===== config.mk =====
export PLATFORM = asap7
export DESIGN_NAME = vga_timing_gen_flat
export DESIGN_NICKNAME = d
export VERILOG_FILES = /design/src/rtl/vga_if.sv /design/src/rtl/vga_timing_gen.sv /design/src/flat_wrapper.sv
export SDC_FILE = /design/constraint.sdc
export NUM_CORES = 1
export LEC_CHECK = 0
export ABC_AREA = 1
export BUFFER_PORTS_ARGS = -buffer_cell BUFx2_ASAP7_75t_R
export CAP_MARGIN = 0
export CORE_MARGIN = 1.2
export CORE_UTILIZATION = 53
export CORNER = BC
export CTS_BUF_LIST = BUFx4_ASAP7_75t_R
export DETAILED_ROUTE_END_ITERATION = 10
export PLACE_DENSITY = 0.74
export SETUP_SLACK_MARGIN = 10.0
export SYNTH_ARGS = -nofsm -noshare
export SYNTH_HDL_FRONTEND = slang
export SYNTH_SLANG_ARGS = --single-unit

===== constraint.sdc =====
# times in ps, capacitances in fF
create_clock -name clk -period 540 [get_ports clk]
set_input_delay 108 -clock clk [delete_from_list [all_inputs] [get_ports clk]]
set_output_delay 108 -clock clk [all_outputs]
set_load 1 [all_outputs]

===== src/rtl/vga_if.sv =====
// Video raster bundle between the timing generator and its consumers
// (pixel fetch stage and video pins).
interface vga_if;
    logic        hsync;
    logic        vsync;
    logic        de;
    logic [10:0] x;
    logic [10:0] y;
    logic        frame_start;
    logic        running;

    modport master (
        output hsync, vsync, de, x, y, frame_start, running
    );

    modport slave (
        input hsync, vsync, de, x, y, frame_start, running
    );
endinterface


===== src/rtl/vga_timing_gen.sv =====
// 640x480@60 raster timing generator, gated by a PLL lock that must be
// stable for LOCK_WAIT cycles before the raster starts.
module vga_timing_gen #(
    parameter int H_ACTIVE  = 640,
    parameter int H_FP      = 16,
    parameter int H_SYNC    = 96,
    parameter int H_BP      = 48,
    parameter int V_ACTIVE  = 480,
    parameter int V_FP      = 10,
    parameter int V_SYNC    = 2,
    parameter int V_BP      = 33,
    parameter int LOCK_WAIT = 1024
) (
    input  logic   clk,
    input  logic   rst,
    input  logic   lock,
    vga_if.master  vid
);
    localparam int H_TOTAL  = H_ACTIVE + H_FP + H_SYNC + H_BP;
    localparam int V_TOTAL  = V_ACTIVE + V_FP + V_SYNC + V_BP;
    localparam int HS_START = H_ACTIVE + H_FP;
    localparam int HS_END   = HS_START + H_SYNC;
    localparam int VS_START = V_ACTIVE + V_FP;
    localparam int VS_END   = VS_START + V_SYNC;
    localparam int STAB_W   = $clog2(LOCK_WAIT) + 1;

    typedef enum logic {ST_WAIT, ST_RUN} state_t;

    logic              lock_meta_q;
    logic              lock_s_q;
    state_t            state_q, state_d;
    logic [STAB_W-1:0] stab_cnt_q, stab_cnt_d;
    logic [10:0]       h_cnt_q, h_cnt_d;
    logic [10:0]       v_cnt_q, v_cnt_d;

    logic              hsync_q, hsync_d;
    logic              vsync_q, vsync_d;
    logic              de_q, de_d;
    logic [10:0]       x_q, x_d;
    logic [10:0]       y_q, y_d;
    logic              frame_start_q, frame_start_d;
    logic              running_q, running_d;

    // Lock comes straight from the PLL, unrelated to clk edges.
    always_ff @(posedge clk or posedge rst) begin
        if (rst) begin
            lock_meta_q <= 1'b0;
            lock_s_q    <= 1'b0;
        end else begin
            lock_meta_q <= lock;
            lock_s_q    <= lock_meta_q;
        end
    end

    always_ff @(posedge clk or posedge rst) begin
        if (rst) begin
            state_q    <= ST_WAIT;
            stab_cnt_q <= '0;
            h_cnt_q    <= '0;
            v_cnt_q    <= '0;
        end else begin
            state_q    <= state_d;
            stab_cnt_q <= stab_cnt_d;
            h_cnt_q    <= h_cnt_d;
            v_cnt_q    <= v_cnt_d;
        end
    end

    always_comb begin
        state_d    = state_q;
        stab_cnt_d = stab_cnt_q;
        h_cnt_d    = '0;
        v_cnt_d    = '0;
        case (state_q)
            ST_WAIT: begin
                if (!lock_s_q) begin
                    stab_cnt_d = '0;
                end else if (stab_cnt_q == STAB_W'(LOCK_WAIT - 1)) begin
                    state_d    = ST_RUN;
                    stab_cnt_d = '0;
                end else begin
                    stab_cnt_d = stab_cnt_q + 1'b1;
                end
            end
            ST_RUN: begin
                if (!lock_s_q) begin
                    state_d    = ST_WAIT;
                    stab_cnt_d = '0;
                end else if (h_cnt_q == 11'(H_TOTAL - 1)) begin
                    h_cnt_d = '0;
                    v_cnt_d = (v_cnt_q == 11'(V_TOTAL - 1)) ? 11'd0 : v_cnt_q + 11'd1;
                end else begin
                    h_cnt_d = h_cnt_q + 11'd1;
                    v_cnt_d = v_cnt_q;
                end
            end
            default: begin
                state_d    = ST_WAIT;
                stab_cnt_d = '0;
            end
        endcase
    end

    // Qualifying with lock_s_q idles the outputs on the same edge the FSM
    // leaves RUN, so a lock loss truncates sync pulses immediately.
    logic run_now;
    logic h_act, v_act;

    always_comb begin
        run_now       = (state_q == ST_RUN) && lock_s_q;
        h_act         = h_cnt_q < 11'(H_ACTIVE);
        v_act         = v_cnt_q < 11'(V_ACTIVE);
        de_d          = run_now && h_act && v_act;
        hsync_d       = !(run_now && (h_cnt_q >= 11'(HS_START)) && (h_cnt_q < 11'(HS_END)));
        vsync_d       = !(run_now && (v_cnt_q >= 11'(VS_START)) && (v_cnt_q < 11'(VS_END)));
        x_d           = de_d ? h_cnt_q : 11'd0;
        y_d           = de_d ? v_cnt_q : 11'd0;
        frame_start_d = run_now && (h_cnt_q == 11'd0) && (v_cnt_q == 11'd0);
        running_d     = (state_d == ST_RUN);
    end

    always_ff @(posedge clk or posedge rst) begin
        if (rst) begin
            hsync_q       <= 1'b1;
            vsync_q       <= 1'b1;
            de_q          <= 1'b0;
            x_q           <= '0;
            y_q           <= '0;
            frame_start_q <= 1'b0;
            running_q     <= 1'b0;
        end else begin
            hsync_q       <= hsync_d;
            vsync_q       <= vsync_d;
            de_q          <= de_d;
            x_q           <= x_d;
            y_q           <= y_d;
            frame_start_q <= frame_start_d;
            running_q     <= running_d;
        end
    end

    assign vid.hsync       = hsync_q;
    assign vid.vsync       = vsync_q;
    assign vid.de          = de_q;
    assign vid.x           = x_q;
    assign vid.y           = y_q;
    assign vid.frame_start = frame_start_q;
    assign vid.running     = running_q;

endmodule


===== src/flat_wrapper.sv =====
// flat-port wrapper written by rule: the top's interface ports become plain ports
module vga_timing_gen_flat 
#(
    parameter int H_ACTIVE  = 640,
    parameter int H_FP      = 16,
    parameter int H_SYNC    = 96,
    parameter int H_BP      = 48,
    parameter int V_ACTIVE  = 480,
    parameter int V_FP      = 10,
    parameter int V_SYNC    = 2,
    parameter int V_BP      = 33,
    parameter int LOCK_WAIT = 1024
)
  (clk, rst, lock, vid_hsync, vid_vsync, vid_de, vid_x, vid_y, vid_frame_start, vid_running);
  vga_if vid_i ();
  input  logic clk;
  input  logic rst;
  input  logic lock;
  output wire logic [$bits(vid_i.hsync)-1:0] vid_hsync;
  output wire logic [$bits(vid_i.vsync)-1:0] vid_vsync;
  output wire logic [$bits(vid_i.de)-1:0] vid_de;
  output wire logic [$bits(vid_i.x)-1:0] vid_x;
  output wire logic [$bits(vid_i.y)-1:0] vid_y;
  output wire logic [$bits(vid_i.frame_start)-1:0] vid_frame_start;
  output wire logic [$bits(vid_i.running)-1:0] vid_running;
  assign vid_hsync = vid_i.hsync;
  assign vid_vsync = vid_i.vsync;
  assign vid_de = vid_i.de;
  assign vid_x = vid_i.x;
  assign vid_y = vid_i.y;
  assign vid_frame_start = vid_i.frame_start;
  assign vid_running = vid_i.running;
  vga_timing_gen #(.H_ACTIVE(H_ACTIVE), .H_FP(H_FP), .H_SYNC(H_SYNC), .H_BP(H_BP), .V_ACTIVE(V_ACTIVE), .V_FP(V_FP), .V_SYNC(V_SYNC), .V_BP(V_BP), .LOCK_WAIT(LOCK_WAIT)) u_core (.clk(clk), .rst(rst), .lock(lock), .vid(vid_i));
endmodule

===== asap7_excerpts/config.mk =====
# From asap7/config.mk (excerpt)
# A value set with ?= is a default, which the design's own settings replace.
export DONT_USE_CELLS          = *x1p*_ASAP7* *xp*_ASAP7*
export DONT_USE_CELLS          += SDF* ICG*
export MIN_ROUTING_LAYER       ?= M2
export MIN_CLK_ROUTING_LAYER   ?= M4
export MAX_ROUTING_LAYER       ?= M7

===== asap7_excerpts/tech.lef =====
# From asap7/lef/asap7_tech_1x_201209.lef (excerpt)
LAYER M1
  TYPE ROUTING ;
  DIRECTION VERTICAL ;
  PITCH 0.036 ;
  WIDTH 0.018 ;
END M1
LAYER M2
  TYPE ROUTING ;
  DIRECTION HORIZONTAL ;
  WIDTH 0.018 ;
  PITCH 0.045 0.036 ;
END M2
LAYER M3
  TYPE ROUTING ;
  DIRECTION VERTICAL ;
  PITCH 0.036 ;
  WIDTH 0.018 ;
END M3
LAYER M4
  TYPE ROUTING ;
  DIRECTION HORIZONTAL ;
  PITCH 0.048 ;
  WIDTH 0.024 ;
END M4
LAYER M5
  TYPE ROUTING ;
  DIRECTION VERTICAL ;
  PITCH 0.048 ;
  WIDTH 0.024 ;
END M5
LAYER M6
  TYPE ROUTING ;
  DIRECTION HORIZONTAL ;
  PITCH 0.064 ;
  WIDTH 0.032 ;
END M6
LAYER M7
  TYPE ROUTING ;
  DIRECTION VERTICAL ;
  PITCH 0.064 ;
  WIDTH 0.032 ;
  TYPE ROUTING ;
  DIRECTION VERTICAL ;
END M7
# From asap7/lef/asap7sc7p5t_28_R_1x_220121a.lef (excerpt)
SITE asap7sc7p5t
  CLASS CORE ;
  SIZE 0.054 BY 0.270 ;
END asap7sc7p5t

===== asap7_excerpts/setRC.tcl =====
# From asap7/setRC.tcl (excerpt)
# Resistance in kohm and capacitance in fF, per um of wire. Final timing uses extracted values instead.
set_layer_rc -layer M2 -resistance 4.62311E-02 -capacitance 1.84542E-01
set_layer_rc -layer M3 -resistance 3.63251E-02 -capacitance 1.53955E-01
set_layer_rc -layer M4 -resistance 2.03083E-02 -capacitance 1.89434E-01
set_layer_rc -layer M5 -resistance 1.93005E-02 -capacitance 1.71593E-01
set_layer_rc -layer M6 -resistance 1.18619E-02 -capacitance 1.76146E-01
set_layer_rc -layer M7 -resistance 1.25311E-02 -capacitance 1.47030E-01
set_wire_rc -signal -resistance 3.23151E-02 -capacitance 1.73323E-01
set_wire_rc -clock -resistance 5.13971E-02 -capacitance 1.44549E-01

===== asap7_excerpts/cells.lib =====
/* Excerpt of the cell library that the flow read, with its values unchanged. Cells: for some kinds
   of gate, the type with the most total area after synthesis of the first run. Some cells of the
   worst setup path after layout of the first run are included. Delay tables are given for some arcs
   of that path, cut to the rows and columns near its slews and loads. The other tables are samples,
   cut to their first index points. Units and nominal conditions, the same in each file, are given
   once. Other cells, attributes and tables are omitted. */
/* asap7/lib/NLDM/asap7sc7p5t_INVBUF_RVT_FF_nldm_220122.lib.gz */
library (asap7sc7p5t_INVBUF_RVT_FF_nldm_211120) {
  delay_model : table_lookup;
  capacitive_load_unit (1,ff);
  leakage_power_unit : "1pW";
  time_unit : "1ps";
  voltage_unit : "1V";
  nom_temperature : 0;
  nom_voltage : 0.77;
  operating_conditions (PVT_0P77V_0C) {
    process : 1;
    temperature : 0;
    voltage : 0.77;
  }
  lu_table_template (delay_template_7x7_x1) {
    variable_1 : input_net_transition;
    variable_2 : total_output_net_capacitance;
  }
  cell (BUFx12f_ASAP7_75t_R) {
    area : 0.26244;
    pin (Y) {
      direction : output;
      function : "A";
      max_capacitance : 368.64;
      timing () {
        related_pin : "A";
        timing_sense : positive_unate;
        timing_type : combinational;
        cell_fall (delay_template_7x7_x1) {
          index_1 ("40, 80");
          index_2 ("11.52, 23.04");
          values ( \
            "23.0763, 26.1282", \
            "29.3252, 32.5475" \
          );
        }
      }
    }
    pin (A) {
      direction : input;
      capacitance : 2.60175;
    }
  }
  cell (INVx1_ASAP7_75t_R) {
    area : 0.04374;
    leakage_power () {
      value : 32.6162;
    }
    pin (Y) {
      direction : output;
      function : "!A";
      max_capacitance : 46.08;
      timing () {
        related_pin : "A";
        timing_sense : negative_unate;
        timing_type : combinational;
        cell_rise (delay_template_7x7_x1) {
          index_1 ("40, 80, 160");
          index_2 ("2.88, 5.76");
          values ( \
            "21.4407, 30.6086", \
            "28.861, 41.2033", \
            "39.0587, 55.8996" \
          );
        }
      }
    }
    pin (A) {
      direction : input;
      capacitance : 0.683716;
    }
  }
}
/* asap7/lib/NLDM/asap7sc7p5t_OA_RVT_FF_nldm_211120.lib.gz */
library (asap7sc7p5t_OA_RVT_FF_nldm_211120) {
  lu_table_template (delay_template_7x7_x1) {
    variable_1 : input_net_transition;
    variable_2 : total_output_net_capacitance;
  }
  cell (OAI21x1_ASAP7_75t_R) {
    area : 0.11664;
    leakage_power () {
      value : 91.5746;
    }
    pin (Y) {
      direction : output;
      function : "(!A1 * !A2) + (!B)";
      max_capacitance : 46.08;
      timing () {
        related_pin : "A1";
        timing_sense : negative_unate;
        timing_type : combinational;
        cell_rise (delay_template_7x7_x1) {
          index_1 ("20, 40, 80");
          index_2 ("0.72, 1.44, 2.88");
          values ( \
            "11.6419, 13.9745, 17.9575", \
            "15.0582, 18.0923, 23.2044", \
            "19.9028, 23.8258, 30.5066" \
          );
        }
      }
    }
    pin (A1) {
      direction : input;
      capacitance : 1.23921;
    }
    pin (A2) {
      direction : input;
      capacitance : 1.07892;
    }
    pin (B) {
      direction : input;
      capacitance : 1.37889;
    }
  }
}
/* asap7/lib/NLDM/asap7sc7p5t_SIMPLE_RVT_FF_nldm_211120.lib.gz */
library (asap7sc7p5t_SIMPLE_RVT_FF_nldm_250407) {
  lu_table_template (delay_template_7x7) {
    variable_1 : input_net_transition;
    variable_2 : total_output_net_capacitance;
  }
  power_lut_template (power_template_7x7) {
    variable_1 : input_transition_time;
    variable_2 : total_output_net_capacitance;
  }
  cell (NAND2x1_ASAP7_75t_R) {
    area : 0.08748;
    cell_leakage_power : 73.0228;
    leakage_power () {
      value : 73.0228;
    }
    pin (Y) {
      direction : output;
      function : "(!A) + (!B)";
      max_capacitance : 46.08;
      internal_power () {
        related_pin : "B";
        rise_power (power_template_7x7) {
          index_1 ("5, 10, 20");
          index_2 ("0.72, 1.44");
          values ( \
            "0.258992, 0.283162", \
            "0.236216, 0.257186", \
            "0.228164, 0.240709" \
          );
        }
      }
    }
    pin (A) {
      direction : input;
      capacitance : 1.07898;
    }
    pin (B) {
      direction : input;
      capacitance : 1.08055;
    }
  }
  cell (NAND2x2_ASAP7_75t_R) {
    area : 0.1458;
    pin (Y) {
      direction : output;
      function : "(!A) + (!B)";
      max_capacitance : 92.16;
      timing () {
        related_pin : "B";
        timing_sense : negative_unate;
        timing_type : combinational;
        cell_fall (delay_template_7x7) {
          index_1 ("20, 40");
          index_2 ("1.44, 2.88");
          values ( \
            "7.66387, 10.1078", \
            "9.16517, 12.4305" \
          );
        }
      }
    }
    pin (A) {
      direction : input;
      capacitance : 2.09909;
    }
    pin (B) {
      direction : input;
      capacitance : 2.22176;
    }
  }
}
/* asap7/lib/NLDM/asap7sc7p5t_SEQ_RVT_FF_nldm_220123.lib */
library (asap7sc7p5t_SEQ_RVT_FF_nldm_220123) {
  lu_table_template (delay_template_7x7) {
    variable_1 : input_net_transition;
    variable_2 : total_output_net_capacitance;
  }
  power_lut_template (passive_power_template_7x1) {
    variable_1 : input_transition_time;
  }
  cell (DFFASRHQNx1_ASAP7_75t_R) {
    area : 0.37908;
    leakage_power () {
      value : 190.671;
    }
    pin (QN) {
      direction : output;
      function : "IQN";
      max_capacitance : 46.08;
      timing () {
        related_pin : "CLK";
        timing_sense : non_unate;
        timing_type : rising_edge;
        cell_rise (delay_template_7x7) {
          index_1 ("5, 10, 20, 40");
          index_2 ("2.88, 5.76");
          values ( \
            "46.3054, 55.9834", \
            "47.8334, 57.5094", \
            "50.5411, 60.2201", \
            "54.4694, 64.1477" \
          );
        }
      }
    }
    pin (CLK) {
      direction : input;
      capacitance : 0.503152;
      internal_power () {
        when : "(!D * !RESETN * !SETN * !QN)";
        rise_power (passive_power_template_7x1) {
          index_1 ("5, 10");
          values ( \
            "0.3345, 0.32966" \
          );
        }
      }
    }
    pin (D) {
      direction : input;
      capacitance : 0.623429;
    }
    pin (RESETN) {
      direction : input;
      capacitance : 0.802909;
    }
    pin (SETN) {
      direction : input;
      capacitance : 1.16446;
    }
    ff (IQN,IQNN) {
      clear : "!SETN";
      clocked_on : "CLK";
      next_state : "!D";
      preset : "!RESETN";
    }
  }
}

* Word level (Yosys, flattened, before mapping)
Cells that the tools add are included.
** Word-level totals
- Register bits :: 62
- Bits in latches :: 0
- Bits in writable memories :: 0
- Bits in read-only memories :: 0
- Input port bits :: 3
- Output and inout port bits :: 27
- Memories :: 0
** Operators by class
- Add/subtract/negate cells :: 3
- Multipliers :: 0
- Divide/modulo/power cells :: 0
- Magnitude comparators :: 6
- Equal/unequal tests :: 5
- Shifts and indexed selects :: 0
- Multiplexer cells :: 17
- Bitwise gates (word level) :: 1
- Reduce and logical (&&, ||, !) cells :: 13
** Operators with widths (number)
- two-way mux 11 bit :: 12
- adder 11 x 1 -> 11 bit (second input constant) :: 3
- == test 11 x 10 -> 1 bit (second input constant) :: 3
- logical NOT 11 bit :: 2
- less-than comparator 11 x 10 -> 1 bit (second input constant) :: 2
- less-than comparator 11 x 9 -> 1 bit (second input constant) :: 2
- one-hot mux 11 bit (2 select lines) :: 1
- >= comparator 11 x 10 -> 1 bit (second input constant) :: 1
- >= comparator 11 x 9 -> 1 bit (second input constant) :: 1
- logical AND 1 bit :: 9
- two-way mux 1 bit :: 3
- inequality test 3 bit (second input constant) :: 1
- logical NOT 1 bit :: 2
- inequality test 2 bit (second input constant) :: 1
- one-hot mux 1 bit (2 select lines) :: 1
- NOT 1 bit :: 1

* Logic depth before layout (Yosys ltp)
Gate-level depths: netlist of the first run.
- Word-level depth :: 5
- Depth in mapped cells :: 8
- Mapped depth without buffers :: 8

* Worst setup path after synthesis of the first run
No wires, ideal clock.
- Path kind :: flip-flop to flip-flop
- Start :: register u_core.h_cnt_q[0]
- End :: register u_core.v_cnt_q[10]
- Arrival time :: 172.9 ps
- Data required time :: 525.2 ps
- Setup slack :: 352.3 ps
- Stages on the path, launching flop included :: 9
- Cells stage by stage :: DFFASRHQNx1 > NOR2x2 > NAND2x2 > NOR2x2 > AOI21x1 > INVx3 > NAND2x2 > NAND2x2 > NOR2x2
** Between the ends
- Cells in the longest elaborated chain, start to end :: 2
** Ends and longest elaborated chain
- start: declaration :: RTL line vga_timing_gen.sv:33 : logic [10:0] h_cnt_q, h_cnt_d;
- start signal: assignment :: RTL line vga_timing_gen.sv:64 : h_cnt_q <= h_cnt_d;
- == test 11 x 10 -> 1 bit :: RTL line vga_timing_gen.sv:89 : end else if (h_cnt_q == 11'(H_TOTAL - 1)) begin
- inequality test 3 bit (no source line)
- end signal: assignment :: RTL line vga_timing_gen.sv:65 : v_cnt_q <= v_cnt_d;
- end: declaration :: RTL line vga_timing_gen.sv:34 : logic [10:0] v_cnt_q, v_cnt_d;
No other way between the ends.
A chain may end at the register's enable or synchronous reset.

* Worst setup path in the final report of the first run
- Start :: register u_core.state_q
- End :: register u_core.v_cnt_q[10]
** Between the ends
- Cells in the longest elaborated chain, start to end :: 1
- Elaborated cells between the ends (all ways) :: 2
- Classes of those cells :: eq/ne: 1; mux: 1
** Ends and longest elaborated chain
- start: declaration :: RTL line vga_timing_gen.sv:31 : state_t state_q, state_d;
- start signal: assignment :: RTL line vga_timing_gen.sv:62 : state_q <= state_d;
- inequality test 3 bit (no source line) / two-way mux 11 bit (equally long branches)
Several ways; a longest one is shown, not always the timed one.

* Cells and area after synthesis of the first run, for the excerpt's cell types
** Cells by type
- DFFASRHQNx1 :: number 59, area of all instances 22.366 um^2
- NAND2x1 :: number 49, area of all instances 4.287 um^2
- INVx1 :: number 62, area of all instances 2.712 um^2
- OAI21x1 :: number 21, area of all instances 2.449 um^2
- NAND2x2 :: number 4, area of all instances 0.583 um^2
- types not in the excerpt (28) :: number 132, area of all instances 14.449 um^2
- total :: number 327, area of all instances 46.846 um^2

* Worst setup path after layout of the first run, arc by arc
Extracted parasitics: loads include the wires, and delays are computed at the effective capacitance, not at the whole load.
** Launch
- Path kind :: flip-flop to flip-flop
- Clock arrival at the launching flip-flop :: 44.8 ps
** Arcs
- DFFASRHQNx1 :: timing arc CLK to QN, edge in and out rise to rise, input wire delay 0.0 ps, input transition 14.8 ps, load capacitance 3.92 fF, arc delay 52.5 ps, output arrival 97.3 ps
- NOR2x1 :: timing arc A to Y, edge in and out rise to fall, input wire delay 0.3 ps, input transition 34.4 ps, load capacitance 12.13 fF, arc delay 42.3 ps, output arrival 139.9 ps
- INVx1 :: timing arc A to Y, edge in and out fall to rise, input wire delay 2.6 ps, input transition 70.3 ps, load capacitance 5.63 fF, arc delay 37.8 ps, output arrival 180.3 ps
- AOI21x1 :: timing arc B to Y, edge in and out rise to fall, input wire delay 0.5 ps, input transition 49.4 ps, load capacitance 11.40 fF, arc delay 37.5 ps, output arrival 218.3 ps
- BUFx12f :: timing arc A to Y, edge in and out fall to fall, input wire delay 0.5 ps, input transition 57.6 ps, load capacitance 21.36 fF, arc delay 25.2 ps, output arrival 243.9 ps
- OAI21x1 :: timing arc A1 to Y, edge in and out fall to rise, input wire delay 9.1 ps, input transition 33.1 ps, load capacitance 2.37 fF, arc delay 19.6 ps, output arrival 272.6 ps
- NAND2x2 :: timing arc B to Y, edge in and out rise to fall, input wire delay 0.2 ps, input transition 24.8 ps, load capacitance 2.27 fF, arc delay 9.5 ps, output arrival 282.3 ps
- NOR2x2 :: timing arc B to Y, edge in and out fall to rise, input wire delay 0.2 ps, input transition 12.3 ps, load capacitance 0.66 fF, arc delay 6.7 ps, output arrival 289.2 ps
** At the end point
- Arrival time :: 289.2 ps
- Data required time :: 571.3 ps
- Setup slack :: 282.1 ps

==> results of run 1 <==
[kinds of logic after synthesis]
group	synth area share, %
XOR/XNOR	2.40
AO/OA/AOI/OAI	10.6
AND/OR/NAND/NOR	31.1
buffers and inverters	8.03
other	0.187
flip-flops	47.7
[worst register-to-register path, delay by kind of cell, from the launching register on]
family	cells	stage delay [ps]
flops	1	52
simple gates	3	59
buf+inv	2	66
compound gates	2	67
[power groups by stage]
| stage | Clock (mW) | Sequential, mW | Combinational [mW] |
|---|---|---|---|
| CTS | 0.113 | 0.106 | 0.0247 |
| detailed placement | 0 | 0.109 | 0.0246 |
| finish | 0.111 | 0.106 | 0.0246 |
| global placement | 0 | 0.109 | 0.0245 |
| global route | 0.117 | 0.106 | 0.0264 |
| floorplan | 0 | 0.108 | 0.0231 |
[per-stage QoR]
step / std cells / cell area (um^2) / setup WS (ps) / utilization, %
finish: 490 / 54.3 / 282 / 63.3
global route: 490 / 54.3 / 276 / 63.3
CTS: 490 / 54.3 / 288 / 63.3
detailed placement: 474 / 52.8 / 291 / 61.6
global placement: 473 / 52.6 / 238 / 61.3
floorplan: 387 / 49.5 / 275 / -
[layout make-up]
class / instances / area (um^2) / share of cell area, %
timing repair buffer: 28 / 2.30 / 4.25
clock buffer: 10 / 1.02 / 1.88
multi-input combinational: 193 / 20.6 / 38.0
inverter: 64 / 2.84 / 5.24
tap: 68 / 1.98 / 3.65
tie: 62 / 2.71 / 5.00
sequential: 59 / 22.4 / 41.2
clock inverter: 6 / 0.408 / 0.752
[registers in the layout, summed over array words and instances (netlist names)]
signal and count:
u_core.vid.de 1, u_core.lock_s_q 1, u_core.vid.vsync 1, u_core.stab_cnt_q 11, u_core.h_cnt_q 11, u_core.v_cnt_q 11
u_core.state_q 1, u_core.vid.x 10, u_core.vid.hsync 1, u_core.vid.frame_start 1, u_core.vid.y 9, u_core.lock_meta_q 1
[cells in the final DEF (no fill, tap or decap), types with 7 or more instances in the layout]
cell | Yosys | final
DFFASRHQNx1 | 59 | 59
TIEHIx1 | 1 | 59
AO21x1 | 11 | 11
NOR2x1 | 25 | 25
INVx1 | 62 | 62
BUFx4 | 0 | 10
OAI21x1 | 21 | 21
NOR2x2 | 8 | 8
NAND2x1 | 49 | 49
AOI21x1 | 7 | 7
AND2x2 | 24 | 24
BUFx2 | 5 | 26
[how the worst max path moves through the flow]
| stage | start | to | slack, ps |
|---|---|---|---|
| after floorplan | rst | u_core.vid.hsync | 275 |
| after global placement | u_core.lock_s_q | u_core.v_cnt_q[10] | 238 |
| after detailed placement | u_core.lock_s_q | u_core.v_cnt_q[10] | 291 |
| after CTS | u_core.lock_s_q | u_core.v_cnt_q[10] | 288 |
| after global routing | u_core.state_q | u_core.v_cnt_q[10] | 276 |
| final | u_core.state_q | u_core.v_cnt_q[10] | 282 |
[layer usage]
layer / global-route usage, % / wire length, um
M7: 0 / 0
M6: 0 / 0
M5: 2.18 / 24
M4: 2.43 / 64
M3: 13.1 / 338
M2: 14.9 / 258
==> metrics, run 1 <==
DP HPWL=509 um; CP arrival=289 ps; area delta synth->final=15.8%; synth top area cells=DFFASRHQNx1, NAND2x1, INVx1; Setup CP Type=register to register; share of layout cells above drive strength 1=25.1%; Clk Latency, worst-skew pair=46 ps; worst reg2reg path startpoint=u_core.state_q; Sequential Power Share=43.9%; Switching Fraction=34.5%; Cell Rows=34; CTS clk-pin slew, worst paths=15 ps; startpoint types=register; worst vdd ir=1.35 mV; Worst Path Max Fanout=15; P per Cell Area=4450 nW/um^2; Pleak=24.8 nW; Mapped Area=46.8 um^2; # H-tree levels=3; Yosys reg bits=59; NumNets Final=420; fin crit period=258 ps; fmax=3880 MHz; Final Hold Violating Endpoints=0; DR iter-0 viols=34; net switching power figure=0.0834 mW; Worst R2R Path Depth=7; total die area=139 um^2; CTS sink cnt=59; Core ar.=85.8 um^2; # port buffers=26; Die X=11.8 um; CTS buffer count=9; Worst slew margin=71.9%; top-count cell post-synth=INVx1; hold slack=32.1 ps; flop-to-flop setup slack=282 ps; largest net degree at the start of global routing=60; slowest cell delay on critical path=52 ps; CTS tree=built; CTS Hold Buffers Added=0; Reg2Reg Capture Point=u_core.v_cnt_q[10]; num ports=30; family with the most delay on the worst path=buffers and inverters; overall power=0.242 mW; GP Congestion=0.551; Required @ worst endpoint=571 ps; post-synthesis cell type with the largest combined area=DFFASRHQNx1; Via density=5.71; post-cts resize count=0; Worst Clk Skew=3.22 ps; worst min path class=register to register; final period utilization=47.8%; Ant. Diodes=0; grt total ovfl=0; cell chain of the critical path=NOR2x1 -> INVx1 -> AOI21x1 -> BUFx12f -> OAI21x1 -> NAND2x2 -> NOR2x2; status=complete, no violations; Post-synth top cells=INVx1, DFFASRHQNx1, NAND2x1, NOR2x1, AND2x2; max_cap viols=0; Slowest cell on crit path=DFFASRHQNx1; Final setup viols=0; internal power=0.158 mW; vias in the first global route=2738; Via Count=2798; max-slew violations=0; syn_area_per_cell=0.143 um^2; Clk network pwr share=46.0%; DRC=0; Worst Path Buf+Inv=2; fillers=465; total wire length=687 um; Setup TNS Final=0 ps; average wire per standard cell=1.40 um; combinational power share=10.2%; gr usage total=6.65%; RSZ-0062 raised after global routing=false; Crit. End Element=register; Distinct cells, synth=33; die span in y=11.8 um; Post-CTS Setup Repair Bufs=0; gate count of the mapped netlist=327; worst-margin pin slew=90.0 ps; HP Start=u_core.lock_meta_q; Top FF cell, synth=DFFASRHQNx1; Pre-Repair DR Iteration Count=2; Critical Path Stages=7; Worst Hold End=u_core.lock_s_q; Seq/Total Area, Yosys=47.7%; YS warnings=1; post-synth top area share=47.7%; first-pass GRT wire length=1.20 mm; root buffer cell=BUFx4; Starting Density=54.6%; Post-synth ARST share=100%; post-route ant nets=0; WHS Path Cells=1; Clock Path Buffers=2
Power figures use the tool's default switching activity.
==> run 2, diff against run 1 <==
clock period = 270 ps   (was 540 ps; I/O delays follow)
==> run 2 against run 1 <==
Register-to-register slack worse by 240 ps. Sequential power is 100% higher. Power is 100% higher. Clock power is 100% higher. Sequential share of layout area is 0.13 points lower. Non-clock buffer count is 4 higher. Maximum frequency is 13% higher. Clock-buffer cell count stayed put. Largest power group unchanged.
==> metrics, run 2 (synthesized netlist as in run 1, its figures left out) <==
status=complete, no violations; num ports=30; average wire per standard cell=1.42 um; Setup TNS Final=0 ps; Required @ worst endpoint=302 ps; final period utilization=84.4%; max-slew violations=0; Setup CP Type=register to register; fin crit period=228 ps; Die X=11.8 um; die span in y=11.8 um; M3 wire len=358 um; CTS buffer count=9; NumNets Final=424; total wire length=702 um; worst-margin pin slew=136 ps; post-route ant nets=0; Cell Rows=34; DR iter-0 viols=52; # port buffers=26; Post-DP Area=53.0 um^2; Pleak=24.8 nW; fillers=486; worst min path class=primary input to register; commonest cells after routing, fill and taps aside=INVx1, DFFASRHQNx1, TIEHIx1; Top Registers=u_core.h_cnt_q x11, u_core.stab_cnt_q x11, u_core.v_cnt_q x11; DRC=0; M2 Wirelength=266 um; CTS tree=built; Via density=5.69; WL M4=57 um; startpoint types=register; DP HPWL=540 um; Pre-Repair DR Iteration Count=4; grt total ovfl=0; largest net degree at the start of global routing=23; Worst Clk Skew=4.34 ps; area delta synth->final=16.2%; Ant. Diodes=0; GP Congestion=0.554; first-pass GRT wire length=1.21 mm; share of layout cells above drive strength 1=25.8%; CTS Hold Buffers Added=0; gr usage total=6.81%; Final Hold Violating Endpoints=0; dpl cells=478; Starting Density=54.6%; overall power=0.485 mW; CP arrival=260 ps; non-filler cells, final=494; fmax=4390 MHz; CTS sink cnt=59; worst vdd ir=2.92 mV; vias in the first global route=2645; post-cts resize count=0; Worst Path Max Fanout=15; max_cap viols=0; Final setup viols=0; Clk Latency, worst-skew pair=47 ps; CTS clk-pin slew, worst paths=15 ps; Post-CTS Setup Repair Bufs=0; hold slack=5.59 ps; post-route cell area=54.4 um^2; root buffer cell=BUFx4; Core ar.=85.8 um^2; P per Cell Area=8910 nW/um^2; Via Count=2811; total die area=139 um^2; commonest non-fill, non-tap cell in the layout=INVx1; Clock Path Buffers=2; Worst slew margin=57.4%; Crit. End Element=register; # H-tree levels=3; RSZ-0062 raised after global routing=false
==> run 2: path summary, 6_finish.rpt <==
| check | startpoint | to | slack (ps) | depth (start not counted) |
|---|---|---|---|---|
| worst max register to register | u_core.h_cnt_q[0] | u_core.v_cnt_q[10] | 42 | 7 |
| min in group asynchronous | rst | u_core.vid.y[4] | 37 | 2 |
| worst min register to register | u_core.lock_meta_q | u_core.lock_s_q | 31 | 1 |
| worst min-delay path | lock | u_core.lock_meta_q | 6 | 1 |
| worst max-delay path | u_core.h_cnt_q[0] | u_core.v_cnt_q[10] | 42 | 7 |
| max in group asynchronous | rst | u_core.v_cnt_q[8] | 166 | 3 |
==> run 2: critical path: stages, from the launching register on <==
cell	delay, ps
DFFASRHQNx1	56
NOR2x2	19
NAND2x2	20
NOR2x2	16
AOI21x1	34
BUFx3	40
NOR3x2	19
NOR2x2	9
==> run 2: cell type report <==
class | count | area [um^2] | area share (%)
multi-input combinational | 193 | 20.6 | 37.9
tie | 62 | 2.71 | 4.98
clock inverter | 6 | 0.408 | 0.750
sequential | 59 | 22.4 | 41.1
timing repair buffer | 32 | 2.48 | 4.55
tap | 68 | 1.98 | 3.64
clock buffer | 10 | 1.02 | 1.87
inverter | 64 | 2.84 | 5.22
==> run 2: through the flow <==
stage | setup WS [ps] | util (%)
floorplan | 58.6 | -
global placement | 48.9 | 61.8
detailed placement | 45.8 | 61.8
CTS | 43.2 | 63.5
global route | 34.6 | 63.5
finish | 42.2 | 63.5
==> run 2: power breakdown <==
part	switching (mW)	internal [mW]	total [mW]
sequential	0.0126	0.199	0.212
combinational	0.0299	0.0210	0.0510
clock	0.125	0.0972	0.222
==> run 2: layer usage <==
layer	track usage, %	share of wire (%)
M7	0	0
M6	0	0
M5	2.15	2.7
M4	2.75	8.1
M3	13.9	51
M2	14.5	38
==> run 3, diff against run 2 <==
ABC_AREA = 0   (was 1)
PLACE_DENSITY = 0.77   (was 0.74)
clock period = 190 ps   (was 270 ps; I/O delays follow)
==> run 3 against run 2 <==
The run now ends with setup timing unresolved. Setup slack lost 52 ps. Sequential power grew 26%. Clock power grew 43%. First-iteration DRC count grew 37%. Maximum frequency grew 14%. Synthesized area shrank 11%. Critical path type unchanged. Largest power group unchanged.
==> metrics, run 3 <==
status=complete, but fails checks; failing checks=setup timing; Post-synth ARST share=100%; gate count of the mapped netlist=281; Worst slew margin=73.6%; die span in y=11.3 um; post-route cell area=53.9 um^2; first-pass GRT wire length=1.18 mm; largest net degree at the start of global routing=27; worst reg2reg path startpoint=u_core.h_cnt_q[1]; Final Hold Violating Endpoints=0; Setup CP Type=register to register; share of layout cells above drive strength 1=33.9%; CP arrival=232 ps; M4 track demand over resource=2.22%; max_cap viols=0; setup ws final=-10.1 ps; RSZ-0062 raised after global routing=true; DP Worst Slack=-9.17 ps; Crit. End Element=register; Mapped Area=41.8 um^2; worst min path class=primary input to register; gr usage total=7.25%; Worst Path Max Fanout=10; Post-DP Area=50.4 um^2; Post-synth top cells=DFFASRHQNx1, INVx1, NOR2x1, AND3x1, AO21x1; GR peak layer=M2; Via density=6.05; DRC=0; # port buffers=26; Required @ worst endpoint=222 ps; NumNets Final=423; Die X=11.3 um; hold slack=1.77 ps; Final setup viols=9; startpoint types=register; synth top area cells=DFFASRHQNx1, INVx1, NOR2x1; post-synth top area share=53.6%; Worst R2R Path Depth=6; fillers=380; Clk Latency, worst-skew pair=46 ps; total wire length=721 um; M3 usage in global routing=14.6%; syn_area_per_cell=0.149 um^2; worst setup path startpoint=u_core.h_cnt_q[1]; max-slew violations=0; Top FF cell, synth=DFFASRHQNx1; worst-margin pin slew=84.6 ps; Finished Core Util=70.9%; post-synthesis cell type with the largest combined area=DFFASRHQNx1; CP endpoint=u_core.v_cnt_q[7]; YS warnings=1; GR Layer Usage M2=15.9%; Clock Path Buffers=2; Seq/Total Area, Yosys=53.6%; # H-tree levels=3; worst vdd ir=3.20 mV; commonest cells after routing, fill and taps aside=DFFASRHQNx1, TIEHIx1, BUFx3; GP Congestion=0.610; num ports=30; Distinct cells, synth=32; vias in the first global route=2674; post-route ant nets=0; average wire per standard cell=1.47 um; CTS tree=built; final period utilization=105%; total die area=127 um^2; CP dominant cell by count=OR5x1; Worst Clk Skew=3.16 ps; Cell Rows=32; overall power=0.626 mW; fin crit period=200 ps; top-count cell post-synth=DFFASRHQNx1; Yosys reg bits=59; CTS clk-pin slew, worst paths=16 ps; Ant. Diodes=0; DR iter-0 viols=71; grt total ovfl=0; CTS sink cnt=59; Slowest cell on crit path=DFFASRHQNx1; DP HPWL=532 um; Reg2Reg Capture Point=u_core.v_cnt_q[7]; P per Cell Area=11600 nW/um^2; flop-to-flop setup slack=-10 ps; Starting Density=54.9%; Top Registers=u_core.h_cnt_q x11, u_core.stab_cnt_q x11, u_core.v_cnt_q x11; Pleak=30.4 nW; root buffer cell=BUFx4; slowest cell delay on critical path=44 ps; Core ar.=76.0 um^2; area delta synth->final=29.2%; Via Count=2959; fmax=5000 MHz; cell chain of the critical path=OR5x1 -> OR5x1 -> BUFx6f -> AO21x1 -> XOR2x2 -> AND2x2; CTS buffer count=9; Pre-Repair DR Iteration Count=2
==> run 3: area by class of cell <==
cell class                      count  area [um^2]  area share, %
Multi-Input combinational cell    152         15.6           28.9
Sequential cell                    59         22.4           41.5
Timing Repair Buffer               88         7.79           14.4
Clock inverter                      7        0.539           1.00
Inverter                           48         2.14           3.97
Clock buffer                        9        0.919           1.70
Tap cell                           64         1.87           3.46
Tie cell                           62         2.71           5.03
==> run 3: logic make-up after synthesis <==
family                 Yosys count  synth area share (%)
AO/OA/AOI/OAI                   36                  8.97
XOR/XNOR                         8                  3.07
buffers and inverters           68                  10.0
flip-flops                      59                  53.6
other                            2                 0.209
AND/OR/NAND/NOR                108                  24.2
==> run 3: repair_timing <==
| action | in CTS | in global routing |
|---|---|---|
| pin swaps | 10 | 13 |
| setup endpoints to repair | 35 | 43 |
| resized for setup | 1 | 11 |
| hold buffers | 1 | 0 |
| setup buffers | 12 | 5 |
| cloned | 0 | 0 |
| hold endpoints to repair | 1 | 0 |
==> run 3: how the worst min path moves through the flow <==
stage                        from                 end  slack, ps  depth (start not counted)
2_1_floorplan                lock  u_core.lock_meta_q         28                          0
3_3_place_gp   u_core.lock_meta_q     u_core.lock_s_q         32                          1
5_1_grt                      lock  u_core.lock_meta_q        0.4                          2
4_1_cts                      lock  u_core.lock_meta_q          2                          2
6_report                     lock  u_core.lock_meta_q          2                          2
3_5_place_dp   u_core.lock_meta_q     u_core.lock_s_q         32                          1
==> run 3: critical path: cells and delay by family, from the launching register on <==
kind	cells	cell delay [ps]
AOI/OAI and AO/OA	1	18
xor gates and xnor gates	1	23
buffers and inverters	1	18
DFF	1	44
and+or+nand+nor	3	80
==> run 3: per-layer routing <==
layer | wire (um) | vias to the layer above | share of wire [%]
M1 | - | 1130 | -
M2 | 260 | 1625 | 36
M3 | 367 | 181 | 51
M4 | 72 | 23 | 10
M5 | 21 | 0 | 2.9
M6 | 0 | 0 | 0
M7 | 0 | - | 0
==> run 3: where the power goes <==
group	internal (mW)	switching (mW)	total [mW]
Sequential	0.266	0.00194	0.268
Clock	0.132	0.186	0.318
Combinational	0.0117	0.0279	0.0396
==> run 3: metrics by stage <==
step,setup TNS [ps],instances
4_1_cts,-48.6,484
5_1_grt,-101,489
3_5_place_dp,-32.9,455
6_report,-48.2,489
3_3_place_gp,-20.9,455
2_1_floorplan,-230,341
